`src/rtl/led_pattern_pkg.sv`:
```
// Shared mode and channel-state encodings for the multi-channel LED pattern generator.
package led_pattern_pkg;

    localparam logic [1:0] MODE_OFF   = 2'd0;
    localparam logic [1:0] MODE_ON    = 2'd1;
    localparam logic [1:0] MODE_BLINK = 2'd2;
    localparam logic [1:0] MODE_BURST = 2'd3;

    localparam logic [1:0] ST_IDLE = 2'd0;
    localparam logic [1:0] ST_HI   = 2'd1;
    localparam logic [1:0] ST_LO   = 2'd2;
    localparam logic [1:0] ST_GAP  = 2'd3;

    // A burst with zero pulses parks in GAP so the LED never lights.
    function automatic logic [1:0] start_state(input logic [1:0] mode, input logic burst_zero);
        case (mode)
            MODE_OFF:   start_state = ST_IDLE;
            MODE_BURST: start_state = burst_zero ? ST_GAP : ST_HI;
            default:    start_state = ST_HI;
        endcase
    endfunction

endpackage

```
`src/rtl/led_pattern_ctrl_channel.sv`:
```
// One LED channel: config registers, pattern state, phase/pulse counters and registered led bit.
module led_pattern_ctrl_channel
    import led_pattern_pkg::*;
#(
    parameter int CNT_W   = 16,
    parameter int BURST_W = 4
) (
    input  logic               clk,
    input  logic               rst,
    input  logic               en,
    input  logic               tick,
    input  logic               wr,
    input  logic [1:0]         wr_mode,
    input  logic [CNT_W-1:0]   wr_half,
    input  logic [BURST_W-1:0] wr_burst,
    input  logic [CNT_W-1:0]   wr_gap,
    output logic               led
);

    logic [1:0]         mode, state, nxt_state;
    logic [CNT_W-1:0]   half, gap, phase, nxt_phase, half_len, last_cnt;
    logic [BURST_W-1:0] burst, pulses, nxt_pulses;

    always_comb begin
        half_len   = (half == '0) ? CNT_W'(1) : half;
        last_cnt   = (state == ST_GAP) ? gap - CNT_W'(1) : half_len - CNT_W'(1);
        nxt_state  = state;
        nxt_phase  = phase;
        nxt_pulses = pulses;
        if (wr) begin
            nxt_state  = start_state(wr_mode, wr_burst == '0);
            nxt_phase  = '0;
            nxt_pulses = '0;
        end else if (!en) begin
            nxt_state  = start_state(mode, burst == '0);
            nxt_phase  = '0;
            nxt_pulses = '0;
        end else if (tick && (mode == MODE_BLINK || mode == MODE_BURST)) begin
            if (phase == last_cnt) begin
                nxt_phase = '0;
                case (state)
                    ST_HI: nxt_state = ST_LO;
                    ST_LO: begin
                        if (mode == MODE_BLINK) begin
                            nxt_state = ST_HI;
                        end else if ((pulses + BURST_W'(1)) == burst) begin
                            nxt_pulses = '0;
                            nxt_state  = (gap == '0) ? ST_HI : ST_GAP;
                        end else begin
                            nxt_pulses = pulses + BURST_W'(1);
                            nxt_state  = ST_HI;
                        end
                    end
                    ST_GAP:  nxt_state = (burst == '0) ? ST_GAP : ST_HI;
                    default: nxt_state = state;
                endcase
            end else begin
                nxt_phase = phase + CNT_W'(1);
            end
        end
    end

    always_ff @(posedge clk or posedge rst) begin
        if (rst) begin
            mode   <= MODE_OFF;
            half   <= '0;
            burst  <= '0;
            gap    <= '0;
            state  <= ST_IDLE;
            phase  <= '0;
            pulses <= '0;
            led    <= 1'b0;
        end else begin
            if (wr) begin
                mode  <= wr_mode;
                half  <= wr_half;
                burst <= wr_burst;
                gap   <= wr_gap;
            end
            state  <= nxt_state;
            phase  <= nxt_phase;
            pulses <= nxt_pulses;
            led    <= en && (nxt_state == ST_HI);
        end
    end

endmodule

```
`src/rtl/led_pattern_ctrl.sv`:
```
// Multi-channel LED pattern generator: shared tick prescaler, config write decode, global enable.
module led_pattern_ctrl
    import led_pattern_pkg::*;
#(
    parameter int NUM_CH      = 4,
    parameter int CLK_FREQ_HZ = 50_000_000,
    parameter int TICK_HZ     = 1000,
    parameter int CNT_W       = 16,
    parameter int BURST_W     = 4,
    localparam int CH_W       = (NUM_CH > 1) ? $clog2(NUM_CH) : 1
) (
    input  logic               clk,
    input  logic               rst,
    input  logic               enable,
    input  logic               cfg_we,
    input  logic [CH_W-1:0]    cfg_ch,
    input  logic [1:0]         cfg_mode,
    input  logic [CNT_W-1:0]   cfg_half,
    input  logic [BURST_W-1:0] cfg_burst,
    input  logic [CNT_W-1:0]   cfg_gap,
    output logic [NUM_CH-1:0]  led
);

    localparam int TICK_DIV = CLK_FREQ_HZ / TICK_HZ;
    localparam int DIV_W    = $clog2(TICK_DIV);
    localparam logic [DIV_W-1:0] DIV_LAST = DIV_W'(TICK_DIV - 1);

    logic [DIV_W-1:0] presc;
    logic             tick;

    always_ff @(posedge clk or posedge rst) begin
        if (rst)                  presc <= '0;
        else if (!enable)         presc <= '0;
        else if (presc == DIV_LAST) presc <= '0;
        else                      presc <= presc + DIV_W'(1);
    end

    assign tick = enable && (presc == DIV_LAST);

    // Exact match against the channel index; out-of-range cfg_ch hits no channel.
    for (genvar i = 0; i < NUM_CH; i++) begin : g_ch
        led_pattern_ctrl_channel #(
            .CNT_W   (CNT_W),
            .BURST_W (BURST_W)
        ) u_ch (
            .clk      (clk),
            .rst      (rst),
            .en       (enable),
            .tick     (tick),
            .wr       (cfg_we && (cfg_ch == CH_W'(i))),
            .wr_mode  (cfg_mode),
            .wr_half  (cfg_half),
            .wr_burst (cfg_burst),
            .wr_gap   (cfg_gap),
            .led      (led[i])
        );
    end

endmodule

```
`config.mk`:
```
export PLATFORM = asap7
export DESIGN_NAME = led_pattern_ctrl
export DESIGN_NICKNAME = d
export VERILOG_FILES = /design/src/rtl/led_pattern_pkg.sv /design/src/rtl/led_pattern_ctrl_channel.sv /design/src/rtl/led_pattern_ctrl.sv
export SDC_FILE = /design/constraint.sdc
export NUM_CORES = 1
export LEC_CHECK = 0
export ABC_AREA = 0
export BUFFER_PORTS_ARGS = -buffer_cell BUFx2_ASAP7_75t_R
export CAP_MARGIN = 20
export CORE_ASPECT_RATIO = 1.75
export CORE_MARGIN = 2.5
export CORE_UTILIZATION = 45
export CORNER = TC
export CTS_BUF_LIST = BUFx8_ASAP7_75t_R
export CTS_CLUSTER_DIAMETER = 15
export DETAILED_ROUTE_END_ITERATION = 8
export PLACE_DENSITY = 0.68
export SETUP_SLACK_MARGIN = 10.0
export SLEW_MARGIN = 10
export SYNTH_ARGS = -nofsm -noshare
export SYNTH_HDL_FRONTEND = slang
export SYNTH_SLANG_ARGS = --single-unit
```
`constraint.sdc`:
```
# times in ps, capacitances in fF
create_clock -name clk -period 1145 [get_ports clk]
set_input_delay 229 -clock clk [delete_from_list [all_inputs] [get_ports clk]]
set_output_delay 229 -clock clk [all_outputs]
set_load 2 [all_outputs]
```
# Yosys cells after proc, flatten, opt, wreduce, memory -nomap -nowiden
# Cells that the tools add are included.
[totals]
out_inout_bits = 4
latchBits = 0
rom_bits = 0
ramBits = 0
wordCells = 239
in_bits = 44
mem_count = 0
register_bits = 260
[op_classes]
bitwise_logic = 0
magnitude_cmp = 0
multipliers = 0
div_mod_pow = 0
addsub = 17
reduce_logical = 40
shifts = 0
mux = 96
n_eq_ne = 53
[op_table]
columns = ["op", "n"]
rows = [
  ["two-way mux 16 bit", 26],
  ["logical NOT 16 bit", 8],
  ["subtractor 16 x 1 -> 16 bit (second input constant)", 8],
  ["two-way mux 4 bit", 28],
  ["adder 16 x 1 -> 16 bit (second input constant)", 5],
  ["two-way mux 2 bit", 33],
  ["== test 16 bit", 4],
  ["== test 2 bit (second input constant)", 19],
  ["!= test 3 x 1 -> 1 bit (second input constant)", 12],
  ["one-hot mux 2 bit (3 select lines)", 4],
  ["logical NOT 4 bit", 5],
  ["one-hot mux 2 bit (2 select lines)", 5],
  ["== test 2 x 1 -> 1 bit (second input constant)", 9],
  ["adder 4 x 1 -> 4 bit (second input constant)", 4],
  ["== test 16 bit (second input constant)", 1],
  ["== test 4 bit", 4],
  ["AND reduction 4 bit", 4],
  ["logical AND 1 bit", 13],
  ["logical NOT 2 bit", 6],
  ["!= test 3 x 2 -> 1 bit (second input constant)", 4],
  ["logical OR 1 bit", 4],
]

# Longest topological paths before layout
# Gate-level depths: netlist (run 1).
[depth]
ltp_word = 11
depth_mapped = 13
ltp_nobuf = 10

# Cells and area by module
# Synthesis (run 1) repeated with hierarchy kept, for this count alone.
[unflattened]
hier_cells = 1752
hier_area_um2 = 248.676
[by_module_without_submodules]
columns = ["mod", "cells_each", "seq_area_each_um2", "n_inst", "area_each_um2"]
rows = [
  ["led_pattern_ctrl_channel at g_ch[0].u_ch ...", 419, 23.124, 3, 59.486],
  ["led_pattern_ctrl_channel at g_ch[3].u_ch", 403, 23.124, 1, 56.847],
  ["led_pattern_ctrl", 92, 6.065, 1, 13.370],
]

# Least setup slack after synthesis (run 1)
# Ideal clock, no wire load.
[synth_timing]
kind = "input port to flip-flop"
from = "input enable"
to = "register g_ch[2].u_ch.phase[15]"
slack_ps = 498.2
setup_ps = 18.5
path_stages = 11
n_path_buf = 1
t_required_ps = 1126.5
arrival_ps = 628.3
path_cell_list = "INVx1 > OR2x2 > OR5x1 > BUFx3 > AO211x2 > OR3x1 > OR4x1 > OR4x1 > OR4x1 > XOR2x2 > AND2x4"
[synth_via]
elab_chain_cells = 3
word_cells_on_any_way = 5
cone_classes = "1 x eq/ne; 2 x mux; 2 x reduce/logical"
[synth_rtl]
columns = ["item", "line", "text"]
rows = [
  ["start, declared", "led_pattern_ctrl.sv:14", "input logic enable,"],
  ["logical AND 1 bit", "led_pattern_ctrl.sv:38", "assign tick = enable && (presc == DIV_LAST);"],
  ["logical AND 1 bit", "led_pattern_ctrl_channel.sv:38", "end else if (tick && (mode == MODE_BLINK || mode == MODE_BURST)) begin"],
  ["!= test 3 x 1 -> 1 bit (no line)", "n/a", ""],
  ["end signal, assigned", "led_pattern_ctrl_channel.sv:81", "phase <= nxt_phase;"],
  ["end, declared", "led_pattern_ctrl_channel.sv:21", "logic [CNT_W-1:0] half, gap, phase, nxt_phase, half_len, last_cnt;"],
]
# Several ways; a longest one is shown, not always the timed one.
# A chain may end at the register's enable or synchronous reset.

# Worst setup path in the final report (run 1)
# Same ends and word-level chain as after synthesis.

==> results.yml, run 1 <==
routing:
  m2Wirelength_um: 1790
  vias_per_cell: 7.61
  dr.first_iter.drc_count: 408
  drt-pass1-iter-count: 4
  drc_errors: 0
  vias: 16583
  dr_wl_m3_um: 3160
  ant_nets: 0
  route.m4.wl_um: 351
  avgRoutedWirePerCell_um: 2.55
  wirelength_um: 5550
critical_path:
  end_kind: "register"
  crit_fanout: 29
  cp_num_buf_inv: 2
  worstPathCellList: "BUFx2, INVx1, OR2x2, OR5x1, AO211x2, OR3x1, OR4x1, OR4x1, OR4x1, XOR2x2, AND2x4"
  crit_path_frequent_cell: "OR4x1"
  timing.critical_path.required_ps: 1211
  max_stage_delay_ps: 75
  timing.rr.start: "g_ch[1].u_ch.state[1]"
  crit_path_start_kind: "primary input"
  critPathLaunch: "enable"
  critPathSlowestCell: "OR5x1"
  crit_family: "simple AND/OR/NAND/NOR gates"
  crit_type: "primary input to register"
  critPathArrivalTime_ps: 782
floorplanning:
  coreArea_um2: 526
  num_io_pins: 48
  dieWidth_um: 22.4
  die_area_um2: 796
  start_util_pct: 45.5
  fp.dieH_um: 35.5
  row_count: 112
synthesis:
  async_flop_share_pct: 100
  syn_inst: 1672
  synth_area_per_cell_um2: 0.143
  seq_area_frac_synth_pct: 41.2
  synth_flop_cell: "DFFASRHQNx1"
  ys_seq_elements: 260
  synth_warnings: 1
  netlist_area_um2: 239
  synth_cell_types: 34
clocking:
  cts-root-buf: "BUFx8"
  cts.hold.buffers_added: 0
  cts_buffers: 29
  insertion_delay_ps: 87
  cts.repair.resized: 0
  cts_sinks: 260
  cts_tree: "built"
  path_clk_slew_ps: 15
  h-tree-depth: 1
  cts_setup_buffers: 0
  cts.path.max_buffers: 3
power_and_ir_drop:
  p_leak_nw: 181
  power-per-cell-area_nw_per_um2: 2550
  ir_drop_mv: 0.923
placed_design:
  hpwl_um: 4270
  dp.cells: 2128
  pre_cts_ws_ps: 360
  finalWeightedCongestion: 0.610
  port_buffers: 47
cells_and_area:
  finalNetCount: 1979
  final_cell_count_no_fill: 2180
  drive_above_1_share_pct: 30.8
  diodes: 0
  final_util_pct: 49.9
  area_growth_pct: 9.77
  final_cell_mix: "260 x DFFASRHQNx1, 260 x TIEHIx1, 210 x NAND2x1"
  nFillCells: 2735
sta:
  timing.hold.ws_ps: 63.7
  finalHoldViolations: 0
  fmax_ghz: 1.40
  relSlewSlack_pct: 22.7
  setup_slack_ps: 429
  tns_ps: 0
  fin_crit_sh_pct: 62.6
  grt_setup_unrepaired: "false"
  fin_crit_ps: 716
  finalMaxSlewViolations: 0
  finalSetupViolCount: 0
  finClkSkew_ps: 6.09
  worstMarginPinSlew_ps: 247
global_routing:
  grt_max_degree: 69
  grt_pass1_wl_um: 8430
  grt_usage_pct: 8.19
  grt-ovfl-total: 0
  grt_pass1_vias: 15070
min_path:
  hold_path_class: "register to register"
  min_from: "g_ch[2].u_ch.pulses[0]"
status:
  status: "finished clean"
run:
  drv_cap: 0
cells by family after synthesis:
kind of cell | count (synthesis) | synth area share [%]
xor+xnor | 131 | 8.78
flops | 260 | 41.2
simple gates | 683 | 26.6
compound gates | 434 | 19.4
buf+inv | 163 | 4.00
other cells | 1 | 0.0183
synthesized netlist by cell type (29+ instances only):
master | n | area (um^2)
AND2x2 | 80 | 7.00
AND3x1 | 109 | 9.54
AND4x1 | 71 | 7.25
AO21x1 | 112 | 9.80
BUFx2 | 82 | 5.98
DFFASRHQNx1 | 260 | 98.6
INVx1 | 80 | 3.50
NAND2x1 | 210 | 18.4
NOR2x1 | 29 | 2.54
OA211x2 | 29 | 3.38
OA21x2 | 200 | 20.4
OAI21x1 | 42 | 4.90
OR2x2 | 45 | 3.94
OR3x1 | 58 | 5.07
XNOR2x2 | 66 | 10.6
XOR2x2 | 65 | 10.4
where the power goes:
part	switching (mW)	total [mW]	internal (mW)
clock	0.0998	0.210	0.110
sequential	0.0372	0.277	0.240
combinational	0.0860	0.183	0.0969
total	0.223	0.670	0.447
worst paths after layout:
check                                              end  slack, ps  cells past startpoint
worst min-delay path            g_ch[2].u_ch.pulses[0]         64                      1
worst max-delay path            g_ch[2].u_ch.phase[15]        429                     11
max in group asynchronous        g_ch[1].u_ch.burst[3]        763                      4
worst min register to register  g_ch[2].u_ch.pulses[0]         64                      1
min in group asynchronous       g_ch[3].u_ch.phase[15]        149                      2
worst max register to register   g_ch[1].u_ch.phase[1]        481                     10
registers in the layout, summed over array words and instances (netlist names):
register / flops
g_ch.u_ch.gap: 64
g_ch.u_ch.phase: 64
g_ch.u_ch.led: 4
g_ch.u_ch.mode: 8
g_ch.u_ch.burst: 16
presc: 16
g_ch.u_ch.half: 64
g_ch.u_ch.pulses: 16
g_ch.u_ch.state: 8
final cells by class:
cell class | instances | area [um^2] | share of cell area [%]
tie | 260 | 11.4 | 4.33
tap | 224 | 6.53 | 2.49
clock inverter | 16 | 1.02 | 0.389
clock buffer | 36 | 6.30 | 2.40
timing repair buffer | 56 | 4.21 | 1.60
multi-input combinational | 1248 | 131 | 49.9
inverter | 80 | 3.54 | 1.35
sequential | 260 | 98.6 | 37.5
layer usage:
layer / global-route usage (%) / part of all wire (%) / vias to the layer above
M7: 0 / 0 / -
M6: 0 / 0 / 0
M5: 2.61 / 4.5 / 0
M4: 0.958 / 6.3 / 113
M3: 19.5 / 57 / 699
M2: 16.1 / 32 / 9644
M1: - / - / 6127
worst register-to-register path, delay by kind of cell, from the launching register on:
| family | cells | stage delay [ps] |
|---|---|---|
| and+or+nand+nor | 7 | 377 |
| AOI/OAI and AO/OA | 2 | 122 |
| DFF | 1 | 120 |
| xor gates and xnor gates | 1 | 37 |
metrics by stage:
| step | area [um^2] | power, mW |
|---|---|---|
| global placement | 255 | 0.461 |
| detailed placement | 255 | 0.462 |
| global route | 263 | 0.691 |
| floorplan | 251 | 0.439 |
| CTS | 263 | 0.671 |
| finish | 263 | 0.670 |
No activity file was read; power rests on OpenSTA's default activity.
==> run 2, diff against run 1 <==
==> constraint.sdc (replaced) <==
# times in ps, capacitances in fF
create_clock -name clk -period 730 [get_ports clk]
set_input_delay 146 -clock clk [delete_from_list [all_inputs] [get_ports clk]]
set_output_delay 146 -clock clk [all_outputs]
set_load 2 [all_outputs]
==> results.yml, run 2 (synthesized netlist as in run 1, its figures left out) <==
clocking:
  cts.hold.buffers_added: 0
  path_clk_slew_ps: 18
  cts_setup_buffers: 0
  cts_sinks: 260
  cts.path.max_buffers: 3
  cts_tree: "built"
  cts-root-buf: "BUFx8"
  cts_buffers: 29
  h-tree-depth: 1
  cts.repair.resized: 0
  insertion_delay_ps: 89
cells_and_area:
  drive_above_1_share_pct: 30.9
  final_cell_mix: "260 x DFFASRHQNx1, 260 x TIEHIx1, 210 x NAND2x1"
  finalNetCount: 1984
  reg_top3: "g_ch.u_ch.gap (64), g_ch.u_ch.half (64), g_ch.u_ch.phase (64)"
  diodes: 0
  area_growth_pct: 10.2
critical_path:
  end_kind: "register"
  critPathArrivalTime_ps: 703
  worstPathCellList: "NOR2x1, NAND2x1, NAND3x1, AO21x1, AND5x1, AND5x1, AND5x1, NOR2x1, OA211x2"
  crit_path_start_kind: "register"
  r2r-end: "g_ch[3].u_ch.phase[1]"
  reg2regPathDepth: 9
  reg2reg_slack_ps: 108
  crit_family: "simple AND/OR/NAND/NOR gates"
  critPathSlowestCell: "DFFASRHQNx1"
  timing.rr.start: "g_ch[3].u_ch.state[0]"
  crit_type: "register to register"
  max_stage_delay_ps: 100
  crit_path_frequent_cell: "AND5x1"
  cp_num_buf_inv: 0
  crit_fanout: 23
  timing.critical_path.required_ps: 811
sta:
  finClkSkew_ps: 7.67
  fin_crit_sh_pct: 85.2
  fin_crit_ps: 622
  tns_ps: 0
  timing.hold.ws_ps: 63.3
  finalSetupViolCount: 0
  finalHoldViolations: 0
  grt_setup_unrepaired: "false"
  relSlewSlack_pct: 13.2
  fmax_ghz: 1.61
  finalMaxSlewViolations: 0
  worstMarginPinSlew_ps: 278
global_routing:
  grt-ovfl-total: 0
  grt_pass1_wl_um: 8570
  grt_max_degree: 137
  grt_pass1_vias: 15175
  grt_usage_pct: 8.36
routing:
  drt-pass1-iter-count: 4
  m2Wirelength_um: 1800
  drc_errors: 0
  dr_wl_m3_um: 3250
  wirelength_um: 5700
  ant_nets: 0
  dr.first_iter.drc_count: 466
  vias_per_cell: 7.69
  vias: 16809
  avgRoutedWirePerCell_um: 2.61
  route.m4.wl_um: 442
min_path:
  min_path_cells: 1
  holdPathEnd: "g_ch[2].u_ch.pulses[0]"
  min_from: "g_ch[2].u_ch.pulses[0]"
  hold_path_class: "register to register"
floorplanning:
  coreArea_um2: 526
  start_util_pct: 45.5
  num_io_pins: 48
  fp.dieH_um: 35.5
  die_area_um2: 796
  row_count: 112
  dieWidth_um: 22.4
run:
  drv_cap: 0
placed_design:
  finalWeightedCongestion: 0.603
  hpwl_um: 4300
  port_buffers: 47
power_and_ir_drop:
  power-per-cell-area_nw_per_um2: 4020
  p_switching_uw: 350
  clockPowerShare_pct: 31.6
  p_comb_share_pct: 27.8
  p_seq_share_pct: 40.6
  ir_drop_mv: 1.51
  p_leak_nw: 183
  switching_share_pct: 33.0
  p_int_uw: 710
status:
  status: "finished clean"
-- run 2: changes by cell type in the layout (fill, tap and decap cells not counted), sizes merged --
| cell | before | now |
|---|---|---|
| BUF | 92 | 99 |
-- run 2: per-stage QoR --
stage | power (mW) | util, % | setup slack (ps) | std cells | area, um^2
after floorplan | 0.687 | - | 166 | 1931 | 251
after global placement | 0.725 | 48.6 | 114 | 2132 | 256
after detailed placement | 0.727 | 48.6 | 112 | 2132 | 256
after CTS | 1.06 | 50.1 | 117 | 2186 | 263
after global routing | 1.09 | 50.1 | 89.6 | 2187 | 264
final | 1.06 | 50.1 | 108 | 2187 | 264
-- run 2: per-layer routing --
metal  GRT usage, %  part of all wire, %  vias up
M1                -                    -     6139
M2             16.4                   32     9700
M3             20.0                   57      858
M4             1.31                  7.8      112
M5             2.26                  3.6        0
M6                0                    0        0
M7                0                    0        -
-- run 2: worst register-to-register path, stage delays in order (launching register included) --
cell and delay (ps):
DFFASRHQNx1 100, NOR2x1 96, NAND2x1 44, NAND3x1 59, AO21x1 30, AND5x1 42
AND5x1 42, AND5x1 65, NOR2x1 69, OA211x2 69
-- run 2: power groups by stage --
stage	logic (mW)	registers (mW)	clock network (mW)
finish	0.294	0.430	0.335
global placement	0.288	0.437	0
detailed placement	0.291	0.436	0
global route	0.307	0.433	0.352
floorplan	0.261	0.426	0
CTS	0.292	0.429	0.339
-- run 2: final cells by class --
type / instances / area (um^2)
timing repair buffer: 61 / 5.06
multi-input combinational: 1248 / 131
clock inverter: 16 / 0.875
fill: 2701 / 262
sequential: 260 / 98.6
tap: 224 / 6.53
inverter: 80 / 3.60
clock buffer: 38 / 6.65
tie: 260 / 11.4
-- run 2: worst max-delay path by stage --
stage | startpoint | slack, ps | endpoint | cells after the start
after floorplan | enable | 166 | g_ch[2].u_ch.phase[15] | 11
after global placement | enable | 114 | g_ch[2].u_ch.phase[15] | 12
after detailed placement | enable | 112 | g_ch[2].u_ch.phase[15] | 12
after CTS | g_ch[3].u_ch.state[0] | 117 | g_ch[3].u_ch.phase[1] | 9
after global routing | g_ch[3].u_ch.state[0] | 90 | g_ch[3].u_ch.phase[1] | 9
final | g_ch[3].u_ch.state[0] | 108 | g_ch[3].u_ch.phase[1] | 9
==> run 3, diff against run 2 <==
--- a/config.mk
+++ b/config.mk
@@ -16,7 +16,7 @@
 export CTS_CLUSTER_DIAMETER = 15
 export DETAILED_ROUTE_END_ITERATION = 8
 export PLACE_DENSITY = 0.68
-export SETUP_SLACK_MARGIN = 10.0
+export SETUP_SLACK_MARGIN = 5.0
 export SLEW_MARGIN = 10
 export SYNTH_ARGS = -nofsm -noshare
 export SYNTH_HDL_FRONTEND = slang
==> constraint.sdc (replaced) <==
# times in ps, capacitances in fF
create_clock -name clk -period 655 [get_ports clk]
set_input_delay 131 -clock clk [delete_from_list [all_inputs] [get_ports clk]]
set_output_delay 131 -clock clk [all_outputs]
set_load 2 [all_outputs]
==> results.yml, run 3 (synthesized netlist as in run 1, its figures left out) <==
critical_path:
  crit_path_frequent_cell: "NOR2x1"
  crit_type: "register to register"
  worstPathCellList: "NOR2x1, AO21x1, AND4x1, AND2x2, XNOR2x2, OR4x1, OR5x1, NOR2x1, NOR2x1, OA211x2"
  max_stage_delay_ps: 74
  end_kind: "register"
  crit_path_start_kind: "register"
  crit_family: "simple AND/OR/NAND/NOR gates"
  timing.critical_path.required_ps: 736
  critPathSlowestCell: "NOR2x1"
  critPathArrivalTime_ps: 660
  crit_fanout: 21
  cp_num_buf_inv: 0
cells_and_area:
  diodes: 0
  final_cell_mix: "260 x DFFASRHQNx1, 260 x TIEHIx1, 210 x NAND2x1"
  drive_above_1_share_pct: 30.9
  reg_top3: "g_ch.u_ch.gap (64), g_ch.u_ch.half (64), g_ch.u_ch.phase (64)"
  area_growth_pct: 10.2
  finalNetCount: 1987
floorplanning:
  dieWidth_um: 22.4
  coreArea_um2: 526
  row_count: 112
  die_area_um2: 796
  num_io_pins: 48
  start_util_pct: 45.5
  fp.dieH_um: 35.5
global_routing:
  grt_pass1_vias: 15375
  grt-ovfl-total: 0
  grt_usage_pct: 8.18
  grt_max_degree: 139
  grt_pass1_wl_um: 8430
sta:
  setup_slack_ps: 75.5
  worstMarginPinSlew_ps: 276
  finClkSkew_ps: 6.54
  finalMaxSlewViolations: 0
  finalSetupViolCount: 0
  relSlewSlack_pct: 13.6
  fin_crit_ps: 580
  tns_ps: 0
  grt_setup_unrepaired: "false"
  fin_crit_sh_pct: 88.5
  finalHoldViolations: 0
  fmax_ghz: 1.73
clocking:
  cts_sinks: 260
  path_clk_slew_ps: 16
  insertion_delay_ps: 89
  h-tree-depth: 1
  cts-root-buf: "BUFx8"
  cts_setup_buffers: 0
  cts_tree: "built"
  cts.hold.buffers_added: 0
  cts_buffers: 30
  cts.path.max_buffers: 3
  cts.repair.resized: 0
power_and_ir_drop:
  p_leak_nw: 183
  ir_drop_mv: 1.55
  power-per-cell-area_nw_per_um2: 4470
placed_design:
  finalWeightedCongestion: 0.607
  pre_cts_ws_ps: 82.1
  port_buffers: 47
  hpwl_um: 4240
run:
  drv_cap: 0
routing:
  avgRoutedWirePerCell_um: 2.56
  drc_errors: 0
  wirelength_um: 5600
  dr_wl_m3_um: 3150
  m2Wirelength_um: 1780
  top_layer: "M5"
  drt-pass1-iter-count: 4
  route.m4.wl_um: 374
  vias_per_cell: 7.61
  dr.first_iter.drc_count: 311
  ant_nets: 0
  vias: 16650
status:
  status: "finished clean"
min_path:
  hold_path_class: "register to register"
-- run 3: cell count changes in the layout (fill, tap and decap cells not counted), sizes merged --
cell and change:
BUF +2
-- run 3: final timing paths --
check	end	depth (start not counted)	slack, ps	from
worst max register to register	g_ch[1].u_ch.phase[1]	10	75	g_ch[1].u_ch.state[1]
max in group asynchronous	g_ch[2].u_ch.phase[4]	3	407	rst
worst min-delay path	g_ch[2].u_ch.pulses[0]	1	64	g_ch[2].u_ch.pulses[0]
worst min register to register	g_ch[2].u_ch.pulses[0]	1	64	g_ch[2].u_ch.pulses[0]
worst max-delay path	g_ch[1].u_ch.phase[1]	10	75	g_ch[1].u_ch.state[1]
min in group asynchronous	g_ch[0].u_ch.phase[13]	2	65	rst
-- run 3: power by group --
group          switching, mW  internal, mW
combinational          0.158         0.171
clock                  0.172         0.201
sequential            0.0577         0.419
-- run 3: through the flow --
step / power, mW / util (%) / instances / hold slack [ps] / cell area [um^2]
floorplan: 0.765 / - / 1931 / 60.1 / 251
global placement: 0.808 / 48.7 / 2135 / 63.3 / 256
detailed placement: 0.811 / 48.7 / 2135 / 63.5 / 256
CTS: 1.18 / 50.1 / 2189 / 63.1 / 264
global route: 1.21 / 50.1 / 2189 / 65.1 / 264
finish: 1.18 / 50.1 / 2189 / 63.6 / 264
-- run 3: worst reg2reg max path, stage by stage (launching register included) --
cell	delay (ps)
DFFASRHQNx1	64
NOR2x1	74
AO21x1	54
AND4x1	52
AND2x2	33
XNOR2x2	38
OR4x1	37
OR5x1	54
NOR2x1	38
NOR2x1	62
OA211x2	67
-- run 3: layer usage --
metal | GRT usage (%) | up-vias
M6 | 0 | 0
M7 | 0 | -
M5 | 3.09 | 0
M3 | 19.3 | 749
M4 | 1.12 | 132
M1 | - | 6144
M2 | 15.7 | 9625
-- run 3: final cells by class --
| class | count | area [um^2] |
|---|---|---|
| clock inverter | 16 | 0.889 |
| tap | 224 | 6.53 |
| sequential | 260 | 98.6 |
| inverter | 80 | 3.60 |
| timing repair buffer | 63 | 5.06 |
| multi-input combinational | 1248 | 131 |
| fill | 2713 | 262 |
| tie | 260 | 11.4 |
| clock buffer | 38 | 6.65 |
